### src/rtl/nrisc_ula_pkg.sv
// Shared definitions for the NRISC ULA command sequencer: opcodes, flag
// bit positions, sequencer state encoding and opcode classification helpers.
package nrisc_ula_pkg;

    localparam logic [3:0] OP_ADD = 4'b0000;
    localparam logic [3:0] OP_SUB = 4'b0001;
    localparam logic [3:0] OP_AND = 4'b0010;
    localparam logic [3:0] OP_OR  = 4'b0011;
    localparam logic [3:0] OP_XOR = 4'b0100;
    localparam logic [3:0] OP_SHR = 4'b0101;
    localparam logic [3:0] OP_RTR = 4'b1101;
    localparam logic [3:0] OP_SHL = 4'b0110;
    localparam logic [3:0] OP_RTL = 4'b1110;
    localparam logic [3:0] OP_NOT = 4'b0111;

    localparam int FLAG_NEG   = 2;
    localparam int FLAG_ZERO  = 1;
    localparam int FLAG_CARRY = 0;

    typedef enum logic [1:0] {
        ST_IDLE = 2'b00,
        ST_EXEC = 2'b01,
        ST_DONE = 2'b10
    } state_t;

    function automatic logic is_shift(input logic [3:0] op);
        logic r;
        case (op)
            OP_SHR, OP_RTR, OP_SHL, OP_RTL: r = 1'b1;
            default:                        r = 1'b0;
        endcase
        return r;
    endfunction

    function automatic logic is_valid_op(input logic [3:0] op);
        logic r;
        case (op)
            OP_ADD, OP_SUB, OP_AND, OP_OR, OP_XOR,
            OP_SHR, OP_RTR, OP_SHL, OP_RTL, OP_NOT: r = 1'b1;
            default:                                r = 1'b0;
        endcase
        return r;
    endfunction

    // Flags of a pass-through value: only the zero bit can be set.
    function automatic logic [2:0] zero_only_flags(input logic is_zero);
        logic [2:0] f;
        f             = 3'b000;
        f[FLAG_NEG]   = 1'b0;
        f[FLAG_ZERO]  = is_zero;
        f[FLAG_CARRY] = 1'b0;
        return f;
    endfunction

endpackage

### src/rtl/nrisc_ula_seq_if.sv
// Bundle of the command, ULA-drive and result channels of the sequencer.
// slave = the sequencer itself, master = decode/ULA/consumer environment.
interface nrisc_ula_seq_if #(
    parameter int TAM  = 16,
    parameter int CNTW = 4
) ();
    logic            cmd_valid;
    logic            cmd_ready;
    logic [3:0]      cmd_op;
    logic            cmd_incdec;
    logic [CNTW-1:0] cmd_cnt;
    logic [TAM-1:0]  cmd_a;
    logic [TAM-1:0]  cmd_b;

    logic [TAM-1:0]  ula_a;
    logic [TAM-1:0]  ula_b;
    logic [3:0]      ula_ctrl;
    logic            ula_incdec;
    logic [TAM-1:0]  ula_out;
    logic [2:0]      ula_flags;

    logic            res_valid;
    logic            res_ready;
    logic [TAM-1:0]  res_data;
    logic [2:0]      res_flags;
    logic            res_err;
    logic [2:0]      flag_q;

    modport slave (
        input  cmd_valid, cmd_op, cmd_incdec, cmd_cnt, cmd_a, cmd_b,
        output cmd_ready,
        output ula_a, ula_b, ula_ctrl, ula_incdec,
        input  ula_out, ula_flags,
        output res_valid, res_data, res_flags, res_err, flag_q,
        input  res_ready
    );

    modport master (
        output cmd_valid, cmd_op, cmd_incdec, cmd_cnt, cmd_a, cmd_b,
        input  cmd_ready,
        input  ula_a, ula_b, ula_ctrl, ula_incdec,
        output ula_out, ula_flags,
        input  res_valid, res_data, res_flags, res_err, flag_q,
        output res_ready
    );
endinterface

### src/rtl/nrisc_ula_seq.sv
// Command-side sequencer for the NRISC ULA: registers ULA inputs, iterates
// multi-bit shifts/rotates one bit per cycle, and returns results with flags.
module nrisc_ula_seq
    import nrisc_ula_pkg::*;
#(
    parameter int TAM  = 16,
    parameter int CNTW = 4
) (
    input  logic            i_clk,
    input  logic            i_rst,
    nrisc_ula_seq_if.slave  bus
);

    localparam logic [CNTW-1:0] CNT_ZERO = {CNTW{1'b0}};
    localparam logic [CNTW-1:0] CNT_ONE  = {{(CNTW-1){1'b0}}, 1'b1};
    localparam logic [TAM-1:0]  TAM_ONE  = {{(TAM-1){1'b0}}, 1'b1};

    state_t          r_state;
    logic [TAM-1:0]  r_ula_a;
    logic [TAM-1:0]  r_ula_b;
    logic [3:0]      r_ula_ctrl;
    logic            r_ula_incdec;
    logic [CNTW-1:0] r_cnt;
    logic            r_res_valid;
    logic [TAM-1:0]  r_res_data;
    logic [2:0]      r_res_flags;
    logic            r_res_err;
    logic [2:0]      r_flag_q;

    logic w_cmd_ready;
    logic w_accept;
    logic w_op_valid;
    logic w_op_shift;
    logic w_use_incdec;
    logic w_cnt_zero;

    // Command decode; ready depends on live reset so it drops inside reset.
    always_comb begin
        w_cmd_ready  = (r_state == ST_IDLE) && i_rst;
        w_accept     = bus.cmd_valid && w_cmd_ready;
        w_op_valid   = is_valid_op(bus.cmd_op);
        w_op_shift   = is_shift(bus.cmd_op);
        w_use_incdec = bus.cmd_incdec &&
                       ((bus.cmd_op == OP_ADD) || (bus.cmd_op == OP_SUB));
        w_cnt_zero   = (bus.cmd_cnt == CNT_ZERO);
    end

    // Sequencer FSM with all registered outputs.
    always_ff @(posedge i_clk) begin
        if (!i_rst) begin
            r_state      <= ST_IDLE;
            r_ula_a      <= '0;
            r_ula_b      <= '0;
            r_ula_ctrl   <= 4'b0000;
            r_ula_incdec <= 1'b0;
            r_cnt        <= CNT_ZERO;
            r_res_valid  <= 1'b0;
            r_res_data   <= '0;
            r_res_flags  <= 3'b000;
            r_res_err    <= 1'b0;
            r_flag_q     <= 3'b000;
        end else begin
            case (r_state)
                ST_IDLE: begin
                    if (w_accept) begin
                        if (!w_op_valid) begin
                            r_res_data  <= '0;
                            r_res_flags <= 3'b000;
                            r_res_err   <= 1'b1;
                            r_res_valid <= 1'b1;
                            r_state     <= ST_DONE;
                        end else if (w_op_shift && w_cnt_zero) begin
                            // Zero-length shift bypasses the ULA entirely.
                            r_res_data  <= bus.cmd_a;
                            r_res_flags <= zero_only_flags(bus.cmd_a == '0);
                            r_res_err   <= 1'b0;
                            r_res_valid <= 1'b1;
                            r_state     <= ST_DONE;
                        end else begin
                            r_ula_a    <= bus.cmd_a;
                            r_ula_ctrl <= bus.cmd_op;
                            if (w_use_incdec) begin
                                r_ula_b      <= TAM_ONE;
                                r_ula_incdec <= 1'b1;
                            end else begin
                                r_ula_b      <= bus.cmd_b;
                                r_ula_incdec <= 1'b0;
                            end
                            r_cnt     <= w_op_shift ? bus.cmd_cnt : CNT_ONE;
                            r_res_err <= 1'b0;
                            r_state   <= ST_EXEC;
                        end
                    end
                end
                ST_EXEC: begin
                    r_res_data  <= bus.ula_out;
                    r_res_flags <= bus.ula_flags;
                    r_cnt       <= r_cnt - CNT_ONE;
                    if (r_cnt > CNT_ONE) begin
                        // Feed the partial result back for the next single-bit step.
                        r_ula_a <= bus.ula_out;
                    end else begin
                        r_flag_q    <= bus.ula_flags;
                        r_res_valid <= 1'b1;
                        r_state     <= ST_DONE;
                    end
                end
                ST_DONE: begin
                    if (bus.res_ready) begin
                        r_res_valid <= 1'b0;
                        r_state     <= ST_IDLE;
                    end
                end
                default: begin
                    r_res_valid <= 1'b0;
                    r_state     <= ST_IDLE;
                end
            endcase
        end
    end

    assign bus.cmd_ready  = w_cmd_ready;
    assign bus.ula_a      = r_ula_a;
    assign bus.ula_b      = r_ula_b;
    assign bus.ula_ctrl   = r_ula_ctrl;
    assign bus.ula_incdec = r_ula_incdec;
    assign bus.res_valid  = r_res_valid;
    assign bus.res_data   = r_res_data;
    assign bus.res_flags  = r_res_flags;
    assign bus.res_err    = r_res_err;
    assign bus.flag_q     = r_flag_q;

endmodule

### src/flat_wrapper.sv
// flat-port wrapper written by rule: the top's interface ports become plain ports
module nrisc_ula_seq_flat import nrisc_ula_pkg::*;
#(
    parameter int TAM  = 16,
    parameter int CNTW = 4
)
  (i_clk, i_rst, bus_cmd_valid, bus_cmd_op, bus_cmd_incdec, bus_cmd_cnt, bus_cmd_a, bus_cmd_b, bus_cmd_ready, bus_ula_a, bus_ula_b, bus_ula_ctrl, bus_ula_incdec, bus_ula_out, bus_ula_flags, bus_res_valid, bus_res_data, bus_res_flags, bus_res_err, bus_flag_q, bus_res_ready);
  nrisc_ula_seq_if #(.TAM(TAM), .CNTW(CNTW)) bus_i ();
  input  logic i_clk;
  input  logic i_rst;
  input wire logic [$bits(bus_i.cmd_valid)-1:0] bus_cmd_valid;
  input wire logic [$bits(bus_i.cmd_op)-1:0] bus_cmd_op;
  input wire logic [$bits(bus_i.cmd_incdec)-1:0] bus_cmd_incdec;
  input wire logic [$bits(bus_i.cmd_cnt)-1:0] bus_cmd_cnt;
  input wire logic [$bits(bus_i.cmd_a)-1:0] bus_cmd_a;
  input wire logic [$bits(bus_i.cmd_b)-1:0] bus_cmd_b;
  output wire logic [$bits(bus_i.cmd_ready)-1:0] bus_cmd_ready;
  output wire logic [$bits(bus_i.ula_a)-1:0] bus_ula_a;
  output wire logic [$bits(bus_i.ula_b)-1:0] bus_ula_b;
  output wire logic [$bits(bus_i.ula_ctrl)-1:0] bus_ula_ctrl;
  output wire logic [$bits(bus_i.ula_incdec)-1:0] bus_ula_incdec;
  input wire logic [$bits(bus_i.ula_out)-1:0] bus_ula_out;
  input wire logic [$bits(bus_i.ula_flags)-1:0] bus_ula_flags;
  output wire logic [$bits(bus_i.res_valid)-1:0] bus_res_valid;
  output wire logic [$bits(bus_i.res_data)-1:0] bus_res_data;
  output wire logic [$bits(bus_i.res_flags)-1:0] bus_res_flags;
  output wire logic [$bits(bus_i.res_err)-1:0] bus_res_err;
  output wire logic [$bits(bus_i.flag_q)-1:0] bus_flag_q;
  input wire logic [$bits(bus_i.res_ready)-1:0] bus_res_ready;
  assign bus_i.cmd_valid = bus_cmd_valid;
  assign bus_i.cmd_op = bus_cmd_op;
  assign bus_i.cmd_incdec = bus_cmd_incdec;
  assign bus_i.cmd_cnt = bus_cmd_cnt;
  assign bus_i.cmd_a = bus_cmd_a;
  assign bus_i.cmd_b = bus_cmd_b;
  assign bus_cmd_ready = bus_i.cmd_ready;
  assign bus_ula_a = bus_i.ula_a;
  assign bus_ula_b = bus_i.ula_b;
  assign bus_ula_ctrl = bus_i.ula_ctrl;
  assign bus_ula_incdec = bus_i.ula_incdec;
  assign bus_i.ula_out = bus_ula_out;
  assign bus_i.ula_flags = bus_ula_flags;
  assign bus_res_valid = bus_i.res_valid;
  assign bus_res_data = bus_i.res_data;
  assign bus_res_flags = bus_i.res_flags;
  assign bus_res_err = bus_i.res_err;
  assign bus_flag_q = bus_i.flag_q;
  assign bus_i.res_ready = bus_res_ready;
  nrisc_ula_seq #(.TAM(TAM), .CNTW(CNTW)) u_core (.i_clk(i_clk), .i_rst(i_rst), .bus(bus_i));
endmodule
### config.mk
export PLATFORM = asap7
export DESIGN_NAME = nrisc_ula_seq_flat
export DESIGN_NICKNAME = d
export VERILOG_FILES = /design/src/rtl/nrisc_ula_pkg.sv /design/src/rtl/nrisc_ula_seq_if.sv /design/src/rtl/nrisc_ula_seq.sv /design/src/flat_wrapper.sv
export SDC_FILE = /design/constraint.sdc
export NUM_CORES = 1
export LEC_CHECK = 0
export ABC_AREA = 1
export BUFFER_PORTS_ARGS = -buffer_cell BUFx2_ASAP7_75t_R
export CORE_AREA = 1 1 16.3 8.9
export CORNER = BC
export CTS_BUF_LIST = BUFx4_ASAP7_75t_R BUFx8_ASAP7_75t_R
export CTS_CLUSTER_DIAMETER = 20
export DETAILED_ROUTE_END_ITERATION = 6
export DIE_AREA = 0 0 17.3 9.9
export HOLD_SLACK_MARGIN = 8.0
export PLACE_DENSITY_LB_ADDON = 0.15
export SETUP_SLACK_MARGIN = 5.0
export SLEW_MARGIN = 25
export SYNTH_ARGS = -nofsm -noshare
export SYNTH_HDL_FRONTEND = slang
export SYNTH_SLANG_ARGS = --single-unit
### constraint.sdc
# times in ps, capacitances in fF
create_clock -name i_clk -period 190 [get_ports i_clk]
set_input_delay 19 -clock i_clk [delete_from_list [all_inputs] [get_ports i_clk]]
set_output_delay 19 -clock i_clk [all_outputs]
set_load 2 [all_outputs]
### asap7_excerpts/config.mk
# From asap7/config.mk (excerpt)
# The design's config.mk overrides what is set with ?=.
export DONT_USE_CELLS          = *x1p*_ASAP7* *xp*_ASAP7*
export DONT_USE_CELLS          += SDF* ICG*
export PLACE_DENSITY ?= 0.60
export MIN_ROUTING_LAYER       ?= M2
export MIN_CLK_ROUTING_LAYER   ?= M4
export MAX_ROUTING_LAYER       ?= M7
### asap7_excerpts/tech.lef
# From asap7/lef/asap7_tech_1x_201209.lef (excerpt)
LAYER M1
  TYPE ROUTING ;
  DIRECTION VERTICAL ;
  PITCH 0.036 ;
  WIDTH 0.018 ;
END M1
LAYER M2
  TYPE ROUTING ;
  DIRECTION HORIZONTAL ;
  WIDTH 0.018 ;
  PITCH 0.045 0.036 ;
END M2
LAYER M3
  TYPE ROUTING ;
  DIRECTION VERTICAL ;
  PITCH 0.036 ;
  WIDTH 0.018 ;
END M3
LAYER M4
  TYPE ROUTING ;
  DIRECTION HORIZONTAL ;
  PITCH 0.048 ;
  WIDTH 0.024 ;
END M4
LAYER M5
  TYPE ROUTING ;
  DIRECTION VERTICAL ;
  PITCH 0.048 ;
  WIDTH 0.024 ;
END M5
LAYER M6
  TYPE ROUTING ;
  DIRECTION HORIZONTAL ;
  PITCH 0.064 ;
  WIDTH 0.032 ;
END M6
LAYER M7
  TYPE ROUTING ;
  DIRECTION VERTICAL ;
  PITCH 0.064 ;
  WIDTH 0.032 ;
  TYPE ROUTING ;
  DIRECTION VERTICAL ;
END M7
# From asap7/lef/asap7sc7p5t_28_R_1x_220121a.lef (excerpt)
SITE asap7sc7p5t
  CLASS CORE ;
  SIZE 0.054 BY 0.270 ;
END asap7sc7p5t
### asap7_excerpts/setRC.tcl
# From asap7/setRC.tcl (excerpt)
# Resistance in kohm and capacitance in fF, per um of wire. Final timing uses extracted values instead.
set_layer_rc -layer M2 -resistance 4.62311E-02 -capacitance 1.84542E-01
set_layer_rc -layer M3 -resistance 3.63251E-02 -capacitance 1.53955E-01
set_layer_rc -layer M4 -resistance 2.03083E-02 -capacitance 1.89434E-01
set_layer_rc -layer M5 -resistance 1.93005E-02 -capacitance 1.71593E-01
set_layer_rc -layer M6 -resistance 1.18619E-02 -capacitance 1.76146E-01
set_layer_rc -layer M7 -resistance 1.25311E-02 -capacitance 1.47030E-01
set_wire_rc -signal -resistance 3.23151E-02 -capacitance 1.73323E-01
set_wire_rc -clock -resistance 5.13971E-02 -capacitance 1.44549E-01
### asap7_excerpts/cells.lib
/* An excerpt, not the whole library; the values are those that the flow read. It holds, for a
   selection of cell families, the type with the most instances after synthesis (run 1). It also
   covers part of the worst setup path after synthesis (run 1). Delay tables are given for some arcs
   of that path, cut to the rows and columns near its slews and loads. Units and nominal conditions,
   the same in each file, are given once. Other cells, attributes and tables are omitted. */
/* asap7/lib/NLDM/asap7sc7p5t_INVBUF_RVT_FF_nldm_220122.lib.gz */
library (asap7sc7p5t_INVBUF_RVT_FF_nldm_211120) {
  delay_model : table_lookup;
  capacitive_load_unit (1,ff);
  leakage_power_unit : "1pW";
  time_unit : "1ps";
  voltage_unit : "1V";
  nom_temperature : 0;
  nom_voltage : 0.77;
  operating_conditions (PVT_0P77V_0C) {
    process : 1;
    temperature : 0;
    voltage : 0.77;
  }
  lu_table_template (delay_template_7x7_x1) {
    variable_1 : input_net_transition;
    variable_2 : total_output_net_capacitance;
  }
  cell (BUFx3_ASAP7_75t_R) {
    area : 0.08748;
    pin (Y) {
      direction : output;
      function : "A";
      timing () {
        related_pin : "A";
        timing_sense : positive_unate;
        timing_type : combinational;
        cell_rise (delay_template_7x7_x1) {
          index_1 ("5, 10");
          index_2 ("5.76, 11.52");
          values ( \
            "16.1685, 21.4832", \
            "17.6644, 22.9715" \
          );
        }
      }
    }
    pin (A) {
      direction : input;
      capacitance : 0.693513;
      rise_capacitance : 0.693366;
      fall_capacitance : 0.693513;
    }
  }
  cell (INVx1_ASAP7_75t_R) {
    area : 0.04374;
    leakage_power () {
      value : 32.6162;
    }
    pin (Y) {
      direction : output;
      function : "!A";
    }
    pin (A) {
      direction : input;
      capacitance : 0.683716;
      rise_capacitance : 0.683678;
      fall_capacitance : 0.683716;
    }
  }
  cell (INVx2_ASAP7_75t_R) {
    area : 0.05832;
    pin (Y) {
      direction : output;
      function : "!A";
      timing () {
        related_pin : "A";
        timing_sense : negative_unate;
        timing_type : combinational;
        cell_rise (delay_template_7x7_x1) {
          index_1 ("20, 40");
          index_2 ("2.88, 5.76");
          values ( \
            "11.2629, 15.8389", \
            "14.9511, 21.1601" \
          );
        }
      }
    }
    pin (A) {
      direction : input;
      capacitance : 1.32045;
      rise_capacitance : 1.31949;
      fall_capacitance : 1.32045;
    }
  }
}
/* asap7/lib/NLDM/asap7sc7p5t_OA_RVT_FF_nldm_211120.lib.gz */
library (asap7sc7p5t_OA_RVT_FF_nldm_211120) {
  lu_table_template (delay_template_7x7_x1) {
    variable_1 : input_net_transition;
    variable_2 : total_output_net_capacitance;
  }
  cell (OAI21x1_ASAP7_75t_R) {
    area : 0.11664;
    leakage_power () {
      value : 91.5746;
    }
    pin (Y) {
      direction : output;
      function : "(!A1 * !A2) + (!B)";
      timing () {
        related_pin : "A2";
        timing_sense : negative_unate;
        timing_type : combinational;
        cell_fall (delay_template_7x7_x1) {
          index_1 ("5, 10, 20");
          index_2 ("0.72, 1.44");
          values ( \
            "6.1407, 7.62529", \
            "7.03989, 8.62288", \
            "8.36556, 10.1542" \
          );
        }
      }
    }
    pin (A1) {
      direction : input;
      capacitance : 1.23921;
      rise_capacitance : 1.23921;
      fall_capacitance : 1.22492;
    }
    pin (A2) {
      direction : input;
      capacitance : 1.07892;
      rise_capacitance : 1.07761;
      fall_capacitance : 1.07892;
    }
    pin (B) {
      direction : input;
      capacitance : 1.37889;
      rise_capacitance : 1.37827;
      fall_capacitance : 1.37889;
    }
  }
}
/* asap7/lib/NLDM/asap7sc7p5t_SIMPLE_RVT_FF_nldm_211120.lib.gz */
library (asap7sc7p5t_SIMPLE_RVT_FF_nldm_250407) {
  lu_table_template (delay_template_7x7) {
    variable_1 : input_net_transition;
    variable_2 : total_output_net_capacitance;
  }
  cell (NAND2x1_ASAP7_75t_R) {
    area : 0.08748;
    cell_leakage_power : 73.0228;
    leakage_power () {
      value : 73.0228;
    }
    pin (Y) {
      direction : output;
      function : "(!A) + (!B)";
    }
    pin (A) {
      direction : input;
      capacitance : 1.07898;
      rise_capacitance : 1.07898;
      fall_capacitance : 1.04531;
    }
    pin (B) {
      direction : input;
      capacitance : 1.08055;
      rise_capacitance : 1.07894;
      fall_capacitance : 1.08055;
    }
  }
  cell (NOR2x1_ASAP7_75t_R) {
    area : 0.08748;
    cell_leakage_power : 45.8729;
    leakage_power () {
      value : 45.8729;
    }
    pin (Y) {
      direction : output;
      function : "(!A * !B)";
      timing () {
        related_pin : "A";
        timing_sense : negative_unate;
        timing_type : combinational;
        cell_fall (delay_template_7x7) {
          index_1 ("20, 40");
          index_2 ("1.44, 2.88, 5.76, 11.52");
          values ( \
            "13.0528, 16.8839, 23.7075, 37.1277", \
            "16.8677, 21.8466, 29.9675, 43.6113" \
          );
        }
      }
    }
    pin (A) {
      direction : input;
      capacitance : 1.08944;
      rise_capacitance : 1.05275;
      fall_capacitance : 1.08944;
    }
    pin (B) {
      direction : input;
      capacitance : 1.10419;
      rise_capacitance : 1.10419;
      fall_capacitance : 1.10223;
    }
  }
  cell (OR2x2_ASAP7_75t_R) {
    area : 0.08748;
    pin (Y) {
      direction : output;
      function : "(A) + (B)";
      timing () {
        related_pin : "A";
        timing_sense : positive_unate;
        timing_type : combinational;
        cell_rise (delay_template_7x7) {
          index_1 ("5, 10, 20");
          index_2 ("1.44, 2.88");
          values ( \
            "14.2837, 16.639", \
            "15.8444, 18.1936", \
            "18.7859, 21.135" \
          );
        }
      }
    }
    pin (A) {
      direction : input;
      capacitance : 0.574119;
      rise_capacitance : 0.561511;
      fall_capacitance : 0.574119;
    }
    pin (B) {
      direction : input;
      capacitance : 0.572042;
      rise_capacitance : 0.572042;
      fall_capacitance : 0.571471;
    }
  }
}
/* asap7/lib/NLDM/asap7sc7p5t_SEQ_RVT_FF_nldm_220123.lib */
library (asap7sc7p5t_SEQ_RVT_FF_nldm_220123) {
  cell (DFFHQNx1_ASAP7_75t_R) {
    area : 0.2916;
    leakage_power () {
      value : 150.698;
    }
    pin (QN) {
      direction : output;
      function : "IQN";
    }
    pin (CLK) {
      direction : input;
      capacitance : 0.52201;
      rise_capacitance : 0.517449;
      fall_capacitance : 0.52201;
    }
    pin (D) {
      direction : input;
      capacitance : 0.62135;
      rise_capacitance : 0.62135;
      fall_capacitance : 0.619256;
    }
    ff (IQN,IQNN) {
      clocked_on : "CLK";
      next_state : "!D";
    }
  }
}
* Word-level counts from Yosys, hierarchy flattened
Memories as Yosys holds them, arrays and structs flattened.
Cells that the tools add are included.
** Word-level totals
- Register bits after elaboration :: 67
- ROM bits :: 16
- Input port bits :: 64
- Logic and storage cells :: 83
- Memories :: 1
** Memory list
- (name not given) :: words 16, width 1, rd ports 1, clocked after memory_dff 0, write ports 0, RTL line nrisc_ula_pkg.sv:37 : case (op)
** Cells by class
- Add/subtract/negate cells :: 1
- Order comparisons :: 1
- Equality and inequality tests :: 14
- Multiplexer cells :: 34
- Bitwise gates (word level) :: 2
- Reduce and logical (&&, ||, !) cells :: 19
** Operators by type and width (number)
- 2-to-1 mux 16 bit :: 8
- case mux 16 bit (2 select lines) :: 2
- logical NOT 16 bit :: 1
- 2-to-1 mux 4 bit :: 4
- AND reduction 4 bit :: 3
- 2-to-1 mux 2 bit :: 5
- 2-to-1 mux 3 bit :: 3
- == test 4 x 3 -> 1 bit, second input constant :: 2
- == test 4 bit, second input constant :: 2
- logical NOT 4 bit :: 2
- 2-to-1 mux 1 bit :: 8
- case mux 4 bit (2 select lines) :: 1
- inequality test 2 x 1 -> 1 bit, second input constant :: 3
- inequality test 2 bit, second input constant :: 3
- case mux 2 bit (3 select lines) :: 1
- case mux 3 bit (2 select lines) :: 1
- AND reduction 3 bit :: 2
- AND reduction 5 bit :: 1
- == test 4 x 1 -> 1 bit, second input constant :: 1
- > comparator 4 x 1 -> 1 bit, second input constant :: 1
- logical AND 1 bit :: 4
- AND reduction 2 bit :: 2
- OR reduction 4 bit :: 1
- subtractor 4 x 1 -> 4 bit, second input constant :: 1
- other kinds (8) :: 9

* Logic depth before layout (Yosys ltp)
Gate-level depths: netlist (run 1).
- Word-level depth :: 8
- Gate-level depth with buffers :: 10

* Worst setup path after synthesis (run 1)
OpenSTA, ideal clock, no wires.
- Path kind :: reg-to-reg
- Start :: register u_core.r_state[0]
- End :: register u_core.r_ula_a[9] (netlist: u_core.bus.ula_a[9])
- Setup time :: 15.3 ps
- Arrival time :: 185.2 ps
- Required time :: 174.7 ps
- Setup slack :: -10.5 ps
- Stages on the path, launching flop included :: 10
- Buffers on the path :: 2
- Clock period less this slack :: 200.5 ps
- Cell sequence :: DFFHQNx1 NOR2x1 INVx2 OR2x2 BUFx3 INVx2 NOR2x2 BUFx6f OAI21x1 NOR2x1
** Between the ends
- Cells in the longest elaborated chain, start to end :: 5
** RTL lines
- start: declaration :: RTL line nrisc_ula_seq.sv:18 : state_t r_state;
- start signal: assignment :: RTL line nrisc_ula_seq.sv:51 : r_state <= ST_IDLE;
- start signal: assignment :: RTL line nrisc_ula_seq.sv:71 : r_state <= ST_DONE;
- start signal: assignment :: RTL line nrisc_ula_seq.sv:78 : r_state <= ST_DONE;
- logical NOT 2 bit :: RTL line nrisc_ula_seq.sv:39, nrisc_ula_seq.sv:63
- logical AND 1 bit :: RTL line nrisc_ula_seq.sv:39 : w_cmd_ready = (r_state == ST_IDLE) && i_rst;
- logical AND 1 bit :: RTL line nrisc_ula_seq.sv:40 : w_accept = bus.cmd_valid && w_cmd_ready;
- inequality test 2 x 1 -> 1 bit (no line)
- AND reduction 5 bit (no line)
- end signal: assignment :: RTL line nrisc_ula_seq.sv:80 : r_ula_a <= bus.cmd_a;
- end signal: assignment :: RTL line nrisc_ula_seq.sv:101 : r_ula_a <= bus.ula_out;
- end: declaration :: RTL line nrisc_ula_seq.sv:19 : logic [TAM-1:0] r_ula_a;
Several ways; a longest one is shown, not always the timed one.
A chain may end at the register's enable or synchronous reset.

* Worst setup path in the final report (run 1)
- Start :: register u_core.r_state[0]
- End :: register u_core.r_res_data[1] (netlist: u_core.bus.res_data[1])
** Between the ends
- Cells in the longest elaborated chain, start to end :: 5
** RTL lines
- logical NOT 2 bit :: RTL line nrisc_ula_seq.sv:39, nrisc_ula_seq.sv:63
- logical AND 1 bit :: RTL line nrisc_ula_seq.sv:39
- logical AND 1 bit :: RTL line nrisc_ula_seq.sv:40
- inequality test 2 x 1 -> 1 bit (no line)
- AND reduction 3 bit (no line)
- end signal: assignment :: RTL line nrisc_ula_seq.sv:74 : r_res_data <= bus.cmd_a;
- end signal: assignment :: RTL line nrisc_ula_seq.sv:96 : r_res_data <= bus.ula_out;
- end: declaration :: RTL line nrisc_ula_seq.sv:25 : logic [TAM-1:0] r_res_data;
Several ways; a longest one is shown, not always the timed one.

* Cells and area after synthesis (run 1), for the excerpt's cell types
** Cells by type
- INVx1 :: number 79, area 3.455 um^2
- DFFHQNx1 :: number 67, area 19.537 um^2
- OAI21x1 :: number 49, area 5.715 um^2
- NAND2x1 :: number 47, area 4.112 um^2
- NOR2x1 :: number 46, area 4.024 um^2
- BUFx3 :: number 5, area 0.437 um^2
- INVx2 :: number 3, area 0.175 um^2
- OR2x2 :: number 1, area 0.087 um^2
- types not in the excerpt (17) :: number 178, area 18.881 um^2
- all cells :: number 475, area 56.425 um^2

* Worst setup path after synthesis (run 1), arc by arc
OpenSTA, ideal clock, no wires.
** Launch
- Path kind :: reg-to-reg
- Launch clock arrival :: 0.0 ps
** Arc by arc
- DFFHQNx1 :: timing arc CLK->QN, edge in and out rise->rise, input transition 0.0 ps, fanout 6, output load 4.71 fF, arc delay 46.8 ps
- NOR2x1 :: timing arc A->Y, edge in and out rise->fall, input transition 36.1 ps, fanout 4, output load 3.79 fF, arc delay 23.4 ps
- INVx2 :: timing arc A->Y, edge in and out fall->rise, input transition 28.5 ps, fanout 5, output load 3.57 fF, arc delay 14.1 ps
- OR2x2 :: timing arc A->Y, edge in and out rise->rise, input transition 17.3 ps, fanout 1, output load 0.69 fF, arc delay 16.8 ps
- BUFx3 :: timing arc A->Y, edge in and out rise->rise, input transition 6.0 ps, fanout 9, output load 6.99 fF, arc delay 17.6 ps
- INVx2 :: timing arc A->Y, edge in and out rise->fall, input transition 17.1 ps, fanout 2, output load 3.33 fF, arc delay 9.9 ps
- NOR2x2 :: timing arc A->Y, edge in and out fall->rise, input transition 12.1 ps, fanout 8, output load 8.88 fF, arc delay 18.4 ps
- BUFx6f :: timing arc A->Y, edge in and out rise->rise, input transition 31.5 ps, fanout 10, output load 10.80 fF, arc delay 21.6 ps
- OAI21x1 :: timing arc A2->Y, edge in and out rise->fall, input transition 14.8 ps, fanout 1, output load 1.10 fF, arc delay 8.6 ps
- NOR2x1 :: timing arc B->Y, edge in and out fall->rise, input transition 16.7 ps, fanout 1, output load 0.62 fF, arc delay 8.2 ps
** At the end point
- Arrival time :: 185.2 ps
- Required time :: 174.7 ps
- Setup slack :: -10.5 ps

==> metrics.csv, run 1 <==
metric,value,unit
share_of_final_layout_standard_cells_stronger_than_drive_strength_1,0.404,
layout.area.seq,19.6,sq um
cap_violations,0,
yosys_warnings,1,
tritoncts,built,
overall_global_routing_resource_usage,0.0965,
fp.dieArea,171,sq um
drcViolationCount,0,
drt_iter0_drc,81,
post_synth.cell_area_avg,0.119,sq um
timing.fmax,5530,MHz
ys_seq_elements,67,
synth_sequential_area_ratio,0.346,
worst_slack,9.11,ps
routedWlPerCell,1.79,microns
clkTransAtPathRegs,17,ps
detailedPlace.worstSlack,1.04,ps
crit_required,224,ps
status,"complete, no violations",
ys.flop_type,DFFHQNx1,
critical_path_arrival,215,ps
grt_max_degree,44,
worst-slew-pin-transition,87.3,ps
grt_use_m3,0.185,
die_height,9.90,microns
row_count,28,
wirelength,1.32,mm
setup_viol_count_final,0,
final-hold-violation-count,0,
root_buffer,BUFx4,
number_of_vias_per_cell,6.28,
worst_voltage_drop_across_the_vdd_grid,0.00498,V
min_period,181,ps
rsz0062_at_grt,yes,
cts-buffers-inserted,9,
criticalPathCategory,reg -> reg,
io_buffers,125,
syn_nets,539,
cts_buffer_depth,2,
globalRoute.totalOverflow,0,
critPathCaptureType,register,
leakage_power_summed_over_all_cells,46.3,nW
crit_path_max_fanout,16,
top_usage_layer,M2,
period_utilization_post_route,0.952,
floorplan.initialDensity,0.490,
vias_in_the_first_global_route,4515,
multi_input_area,31.0,sq um
final.setup_skew,2.40,ps
drt_pre_antenna_iters,3,
insertedDiodeCount,0,
dp_hpwl,954,microns
wl_m2,515,microns
post_synth_instance_area,56.4,sq um
number_of_h_tree_levels,3,
maxSlewHeadroom,0.727,
gp_routability_congestion,0.545,
library_cells_used_by_synthesis,25,
syn2layout_area_growth,31.7,%
grt_m2_use,0.211,
synth_cells,475,
chip_width,17.3,microns
route.m4.wl,133,microns
layout.nets,737,
floorplan.io_pins,126,
slew_violations,0,
detail-route-antenna-nets,0,
fillCellCount,662,
setup_total_negative_slack,0,ps
detailroute.via_count,4612,
routed-wl-m3,606,microns
grt_first_pass_wirelength,2.13,mm
design.core.area,115,sq um
ys_async_sr_fraction,0,
p_per_area,19100,mW/mm^2
worst_setup_path_start_kind,register,
insertion_delay,47,ps
hp-class,in -> reg,
use_m4,0.0427,
clkSinkCount,67,
p_total,1.42,mW
[metrics by stage]
stage	cell area [sq um]	instances	util	hold slack [ps]
finish	74.3	734	0.645	9.67
global route	74.3	734	0.645	8.62
CTS	73.9	731	0.642	8.25
detailed placement	67.6	650	0.587	36.3
global placement	67.6	650	0.587	36.8
floorplan	56.8	475	-	21.4
[registers in the layout, summed over array words and instances, names as in the netlist]
register	flops
u_core.r_state	2
u_core.bus.res_valid	1
u_core.bus.ula_a	16
u_core.bus.flag_q	3
u_core.r_cnt	4
u_core.bus.ula_incdec	1
u_core.bus.ula_b	16
u_core.bus.res_err	1
u_core.bus.res_data	16
u_core.bus.ula_ctrl	4
u_core.bus.res_flags	3
[critical path, stage by stage, from the launching register on]
cell	delay (ps)
DFFHQNx2	48
BUFx3	18
INVx1	8
BUFx6f	17
AND3x1	22
AO21x1	18
OA21x2	18
NAND2x1	7
AOI21x1	9
[cells in the mapped netlist, drive strengths merged (2+ instances only)]
master / number / area, sq um
AOI211: 9 / 1.57
AND4: 2 / 0.204
OA21: 23 / 2.35
AND3: 40 / 3.51
AND2: 4 / 0.350
NAND3: 9 / 1.44
AOI21: 38 / 4.43
NOR3: 3 / 0.481
INV: 82 / 3.63
NAND2: 47 / 4.11
BUF: 30 / 2.41
AO21: 19 / 1.66
NOR2: 48 / 4.32
OAI21: 49 / 5.72
DFFHQN: 67 / 19.5
[final timing paths]
kind	startpoint	end	slack (ps)	cells after the start
setup / recovery	u_core.r_state[0]	u_core.bus.res_data[1]	9	8
hold / removal	bus_cmd_b[0]	u_core.bus.ula_b[0]	10	5
setup reg to reg	u_core.r_state[0]	u_core.bus.res_data[1]	9	8
hold reg to reg	u_core.bus.ula_ctrl[0]	u_core.bus.ula_ctrl[0]	37	1
[power breakdown]
part / total (mW) / internal (mW) / switching (mW)
registers: 0.604 / 0.586 / 0.0178
clock network: 0.369 / 0.154 / 0.215
logic: 0.444 / 0.199 / 0.245
total: 1.42 / 0.939 / 0.478
[what timing repair did]
action / CTS / global route
setup buffers: 1 / 2
endpoints found under the setup margin: 1 / 13
hold buffers: 64 / 1
endpoints found under the hold margin: 47 / 1
cloned: 0 / 0
pin swaps: 0 / 3
resized for setup: 0 / 5
[final cells by class]
| class | count | area share |
|---|---|---|
| multi-input combinational | 296 | 0.417 |
| sequential | 67 | 0.263 |
| timing repair buffer | 217 | 0.227 |
| inverter | 82 | 0.0495 |
| tap | 56 | 0.0220 |
| clock buffer | 10 | 0.0147 |
| clock inverter | 6 | 0.00648 |
[kinds of logic after synthesis]
kind of cell    Yosys count  synth area share
compound gates          140             0.283
simple gates            154             0.257
xor+xnor                  2           0.00620
buf+inv                 112             0.107
flops                    67             0.346
[layer usage]
layer	part of all wire	vias up
M2	0.39	2378
M3	0.46	248
M6	0	0
M4	0.10	70
M7	0	-
M1	-	1916
M5	0.045	0
[cells in the final DEF (no fill, tap or decap), types with 2 or more instances in the layout]
| cell type | instances |
|---|---|
| DFFHQNx1 | 66 |
| AOI211x1 | 9 |
| NOR2x1 | 44 |
| BUFx6f | 10 |
| AND2x2 | 4 |
| NOR2x2 | 4 |
| AOI21x1 | 38 |
| INVx2 | 4 |
| INVx1 | 78 |
| OA21x2 | 23 |
| OAI21x1 | 49 |
| BUFx4f | 2 |
| AO21x1 | 17 |
| AND3x1 | 39 |
| BUFx2 | 190 |
| INVx3 | 2 |
| BUFx4 | 9 |
| AO21x2 | 2 |
| NOR3x1 | 3 |
| NAND2x1 | 47 |
| NAND3x1 | 9 |
| AND4x1 | 2 |
| INVx4 | 3 |
| BUFx3 | 15 |
No activity file was read; power rests on OpenSTA's default activity.
==> run 2, diff against run 1 <==
--- a/config.mk
+++ b/config.mk
@@ -6,13 +6,13 @@
 export NUM_CORES = 1
 export LEC_CHECK = 0
 export ABC_AREA = 1
-export BUFFER_PORTS_ARGS = -buffer_cell BUFx2_ASAP7_75t_R
-export CORE_AREA = 1 1 16.3 8.9
+export CORE_AREA = 1 1 15 8.3
 export CORNER = BC
 export CTS_BUF_LIST = BUFx4_ASAP7_75t_R BUFx8_ASAP7_75t_R
 export CTS_CLUSTER_DIAMETER = 20
 export DETAILED_ROUTE_END_ITERATION = 6
-export DIE_AREA = 0 0 17.3 9.9
+export DIE_AREA = 0 0 16 9.3
+export DONT_BUFFER_PORTS = 1
 export HOLD_SLACK_MARGIN = 8.0
 export PLACE_DENSITY_LB_ADDON = 0.15
 export SETUP_SLACK_MARGIN = 5.0
==> run 2 against run 1 <==
First-iteration DRC count up 32%. Wire length up 8.5%. Design area down 6.2%. Clock skew up 0.31 ps. Non-clock buffer count down 65. Critical path depth down 1. Via count up 1.0%. Core utilization up 6.7 points. Flip-flop and latch count unchanged. Register-to-register slack worse by 3 ps. Clock-buffer cell count down 1. Final cell count down 9.4%. Largest cell class unchanged.
==> metrics.csv, run 2 (synthesis gave the netlist of run 1 again) <==
metric,value,unit,change
syn2layout_area_growth,23.5,%,
row_count,26,,-7.1%
clkTransAtPathRegs,18,ps,about the same
maxSlewHeadroom,0.573,,-0.154
critPathCaptureType,register,,
layout.nets,672,,-8.8%
stdcell_area,69.7,sq um,-6.2%
sequential_power_share,0.435,,+0.009
cts_buffer_depth,2,,unchanged
crit_path_max_fanout,28,,+12
worst_hold_startpoint,bus_ula_flags[2],,
critical_path_arrival,223,ps,+9 ps
die_height,9.30,microns,-6.1%
core_utilization_of_the_finished_layout,0.713,,+0.0675
floorplan.initialDensity,0.577,,+0.0868
switching_share,0.348,,+0.0112
floorplan.io_pins,126,,unchanged
status,"complete, no violations",,
gp_routability_congestion,0.577,,+5.9%
dp_hpwl,1000,microns,+4.7%
globalRoute.totalOverflow,0,,unchanged
grt_max_degree,44,,unchanged
most-common-layout-cells,"BUFx2 (122), INVx1 (78), DFFHQNx1 (66)",,
p_total,1.39,mW,-1.7%
leakage_power_summed_over_all_cells,43.2,nW,-6.6%
layout.cells.most_common,BUFx2,,
pwr-share-clk,0.261,,about the same
setup_viol_count_final,0,,unchanged
cts-buffers-inserted,9,,unchanged
cap_violations,0,,unchanged
worstPathCellList,"AND3x2, NAND2x2, INVx1, NAND2x1, BUFx10, AO21x1, NOR2x1",,
final-hold-violation-count,0,,unchanged
number_of_vias_per_cell,7.01,,+12%
insertedDiodeCount,0,,unchanged
root_buffer,BUFx4,,
crit_required,229,ps,+5 ps
detailroute.via_count,4659,,+1.0%
p_int,0.908,mW,-3.4%
tritoncts,built,,
placement.cell_area,58.1,sq um,-14%
worst-slew-pin-transition,137,ps,+49.3 ps
min_period,184,ps,+3.38 ps
setup_total_negative_slack,0,ps,unchanged
critical_path_buf_inv_count,2,,-1
criticalPathCategory,reg -> reg,,
number_of_h_tree_levels,3,,unchanged
top_usage_layer,M2,,
instances_no_fill,665,,-9.4%
p_per_area,20000,mW/mm^2,+4.7%
largest_stage_delay_on_the_critical_path,50,ps,+3 ps
grt_first_pass_wirelength,2.14,mm,+0.47%
share_of_final_layout_standard_cells_stronger_than_drive_strength_1,0.343,,-0.0616
drt_pre_antenna_iters,4,,+1
use_m4,0.0684,,+0.0258
worst_setup_path_start_kind,register,,
timing.fmax,5430,MHz,-1.8%
detail-route-antenna-nets,0,,unchanged
chip_width,16,microns,-7.5%
clkSinkCount,67,,unchanged
worst_slack,5.74,ps,-3.38 ps
pwr-share-comb,0.305,,-0.008
rsz0062_at_grt,yes,,
grt_use_m3,0.188,,+0.00210
period_utilization_post_route,0.970,,+0.0178
critPathSlowestCell,DFFHQNx1,,
wirelength,1.43,mm,+8.5%
final.setup_skew,2.71,ps,+0.309 ps
fp.dieArea,149,sq um,-13%
worst_voltage_drop_across_the_vdd_grid,0.00589,V,+18%
overall_global_routing_resource_usage,0.114,,+0.0174
routedWlPerCell,2.15,microns,+20%
hp-class,in -> reg,,
cp_top_family,simple AND/OR/NAND/NOR gates,,
rr_startpoint,u_core.r_state[1],,
design.core.area,97.8,sq um,-15%
power.net_switching,0.485,mW,+1.5%
holdWs,10.7,ps,+1.01 ps
detailedPlace.worstSlack,4.93,ps,+3.89 ps
vias_in_the_first_global_route,4279,,-5.2%
insertion_delay,47,ps,about the same
critPathLaunch,u_core.r_state[1],,
grt_m2_use,0.260,,+0.0490
dp.cells,519,,-20%
slew_violations,0,,unchanged
drcViolationCount,0,,unchanged
io_buffers,0,,-100%
drt_iter0_drc,107,,+32%
[run 2: cell count changes in the layout (fill, tap and decap cells not counted), sizes merged]
cell,change
BUF,-66
INV,+1
[run 2: worst paths after layout]
check	cells after the start	to	slack, ps
setup reg to reg	7	u_core.bus.ula_b[0]	6
setup / recovery	7	u_core.bus.ula_b[0]	6
hold / removal	4	u_core.bus.flag_q[2]	11
hold reg to reg	1	u_core.bus.ula_ctrl[0]	38
[run 2: worst reg2reg max path: stages, from the launching register on]
cell	delay, ps
DFFHQNx1	50
AND3x2	29
NAND2x2	10
INVx1	11
NAND2x1	11
BUFx10	23
AO21x1	32
NOR2x1	8
[run 2: cell type report]
cell class / instances / area (sq um)
clock buffers: 9 / 0.919
clock inverters: 7 / 0.642
fillers: 498 / 28.1
inverters: 82 / 3.67
multi-input cells: 296 / 31.0
flip-flops and latches: 67 / 19.6
well taps: 52 / 1.52
repair buffers: 152 / 12.4
[run 2: metal layers]
metal,part of all wire,wire length (microns)
M5,0.067,96
M4,0.16,233
M7,0.0014,2
M3,0.40,570
M2,0.37,524
M6,0.00070,1
[run 2: power by group through the flow]
stage	clock (mW)	sequential [mW]	combinational, mW
after CTS	0.366	0.606	0.411
after global routing	0.380	0.607	0.440
final	0.363	0.605	0.424
after floorplan	0	0.622	0.304
after global placement	0	0.625	0.332
after detailed placement	0	0.626	0.334
[run 2: repair_timing]
action / in CTS / in global routing
setup buffers: 6 / 2
resized for setup: 4 / 4
endpoints found under the hold margin: 65 / 10
setup endpoints to repair: 12 / 47
hold buffers: 109 / 13
pin swaps: 0 / 1
==> run 3, diff against run 2 <==
==> constraint.sdc (replaced) <==
# times in ps, capacitances in fF
create_clock -name i_clk -period 190 [get_ports i_clk]
set_input_delay 28.5 -clock i_clk [delete_from_list [all_inputs] [get_ports i_clk]]
set_output_delay 28.5 -clock i_clk [all_outputs]
set_load 2 [all_outputs]
==> run 3 against run 2 <==
Flip-flop and latch count did not move. Sequential power about the same. Power down 1.3%. Wire length is 4.9% lower. Critical endpoint is now u_core.bus.res_data[6].
==> metrics.csv, run 3 (synthesis gave the netlist of run 1 again) <==
metric,value,unit,change
core_utilization_of_the_finished_layout,0.690,,-0.0227
final-hold-violation-count,0,,unchanged
dp_hpwl,989,microns,-1.1%
clkTransAtPathRegs,19,ps,about the same
detail-route-antenna-nets,0,,unchanged
wirelength,1.36,mm,-4.9%
holdWs,8.07,ps,-2.61 ps
floorplan.initialDensity,0.577,,unchanged
leakage_power_summed_over_all_cells,42.7,nW,-1.2%
cap_violations,0,,unchanged
period_utilization_post_route,0.957,,-0.0123
final.setup_skew,2.94,ps,+0.233 ps
gp_routability_congestion,0.572,,-0.92%
worst_setup_path_start_kind,register,,
vias_in_the_first_global_route,4106,,-4.0%
setup_total_negative_slack,0,ps,unchanged
criticalPathCategory,reg -> reg,,
row_count,26,,unchanged
grt_first_pass_wirelength,2.08,mm,-2.8%
syn2layout_area_growth,19.6,%,
rsz0062_at_grt,yes,,
multi_input_area,31.0,sq um,about the same
timing.fmax,5500,MHz,+1.3%
detailroute.via_count,4464,,-4.2%
die_height,9.30,microns,unchanged
worst_voltage_drop_across_the_vdd_grid,0.00649,V,+10%
ff2ff_setup_slack,8,ps,+2 ps
routed-wl-m3,541,microns,-5.1%
fillCellCount,550,,+10%
most-common-layout-cells,"BUFx2 (83), INVx1 (77), DFFHQNx1 (66)",,
globalRoute.totalOverflow,0,,unchanged
number_of_vias_per_cell,7.06,,+0.82%
critPathMostFrequentCell,BUFx6f,,
drt_iter0_drc,99,,-7.5%
layout.nets,639,,-4.9%
layout.cells.most_common,BUFx2,,
top_usage_layer,M2,,
tritoncts,built,,
critPathSlowestCell,DFFHQNx2,,
critPathCaptureType,register,,
drt_pre_antenna_iters,4,,unchanged
floorplan.io_pins,126,,unchanged
largest_stage_delay_on_the_critical_path,50,ps,about the same
grt_max_degree,44,,unchanged
wl_m2,513,microns,-2.1%
min_period,182,ps,-2.34 ps
worstPathCellList,"BUFx6f, INVx2, BUFx6f, AND3x1, AO21x1, OA21x2, NAND2x1, AOI21x1",,
io_buffers,0,,unchanged
routedWlPerCell,2.15,microns,about the same
grt_use_m3,0.179,,-0.00834
fp.dieArea,149,sq um,unchanged
crit_path_max_fanout,7,,-75%
critical_path_arrival,217,ps,-7 ps
clkSinkCount,67,,unchanged
root_buffer,BUFx4,,
drcViolationCount,0,,unchanged
route.m4.wl,218,microns,-6.4%
cts-buffers-inserted,9,,unchanged
maxSlewHeadroom,0.623,,+0.0501
share_of_final_layout_standard_cells_stronger_than_drive_strength_1,0.303,,-0.0391
insertedDiodeCount,0,,unchanged
slew_violations,0,,unchanged
worst-slew-pin-transition,121,ps,-16.0 ps
status,"complete, no violations",,
chip_width,16,microns,unchanged
design.core.area,97.8,sq um,unchanged
layout.area.seq,19.6,sq um,unchanged
use_m4,0.0697,,+0.00130
grt_m2_use,0.257,,-0.00328
overall_global_routing_resource_usage,0.111,,-0.00333
number_of_h_tree_levels,3,,unchanged
p_per_area,20400,mW/mm^2,+2.0%
crit_required,225,ps,-4 ps
setup_viol_count_final,0,,unchanged
hp-class,in -> reg,,
cts_buffer_depth,2,,unchanged
insertion_delay,48,ps,about the same
[run 3: cell count changes in the layout (fill, tap and decap cells not counted), sizes merged]
cell,previous run,this run
BUF,161,128
[run 3: cell type report]
cell class | instances | area share
Clock buffer | 9 | 0.0136
Timing Repair Buffer | 119 | 0.151
Sequential cell | 67 | 0.290
Tap cell | 52 | 0.0225
Inverter | 82 | 0.0547
Multi-Input combinational cell | 296 | 0.459
Clock inverter | 7 | 0.00951
[run 3: per-stage QoR]
stage	worst slack, ps	cells	power (mW)	instance area (sq um)
3_3_place_gp	-1.09	520	0.956	58.2
5_1_grt	4.86	632	1.41	67.5
6_report	8.08	632	1.37	67.5
4_1_cts	5.04	622	1.36	66.3
3_5_place_dp	-3.63	520	0.958	58.2
2_1_floorplan	1.95	475	0.927	56.8
[run 3: metal layers]
metal	vias to the layer above	part of all wire
M1	1720	-
M2	2310	0.38
M3	339	0.40
M4	95	0.16
M5	0	0.061
M6	0	0
M7	-	0
[run 3: critical path, delay by kind of cell (launching register included)]
| family | cells | cell delay (ps) |
|---|---|---|
| flops | 1 | 50 |
| buf+inv | 3 | 43 |
| compound gates | 3 | 46 |
| simple gates | 2 | 28 |
[run 3: path summary, 6_finish.rpt]
path	to	depth (start not counted)	from
setup reg to reg	u_core.bus.res_data[6]	8	u_core.r_state[0]
hold / removal	u_core.bus.res_data[0]	3	i_rst
setup / recovery	u_core.bus.res_data[6]	8	u_core.r_state[0]
hold reg to reg	u_core.bus.ula_ctrl[0]	1	u_core.bus.ula_ctrl[0]
[run 3: repair_timing]
item,4_1_cts,5_1_grt
endpoints found under the hold margin,49,1
setup buffers,4,8
hold buffers,82,1
gates resized for setup,1,8
endpoints found under the setup margin,34,26
pin swaps,0,1
gates cloned,0,1
[run 3: report_power, final]
group / leakage (nW) / internal, mW / switching, mW
Clock: 1.17 / 0.139 / 0.232
Sequential: 11.0 / 0.586 / 0.0182
Combinational: 30.5 / 0.167 / 0.233
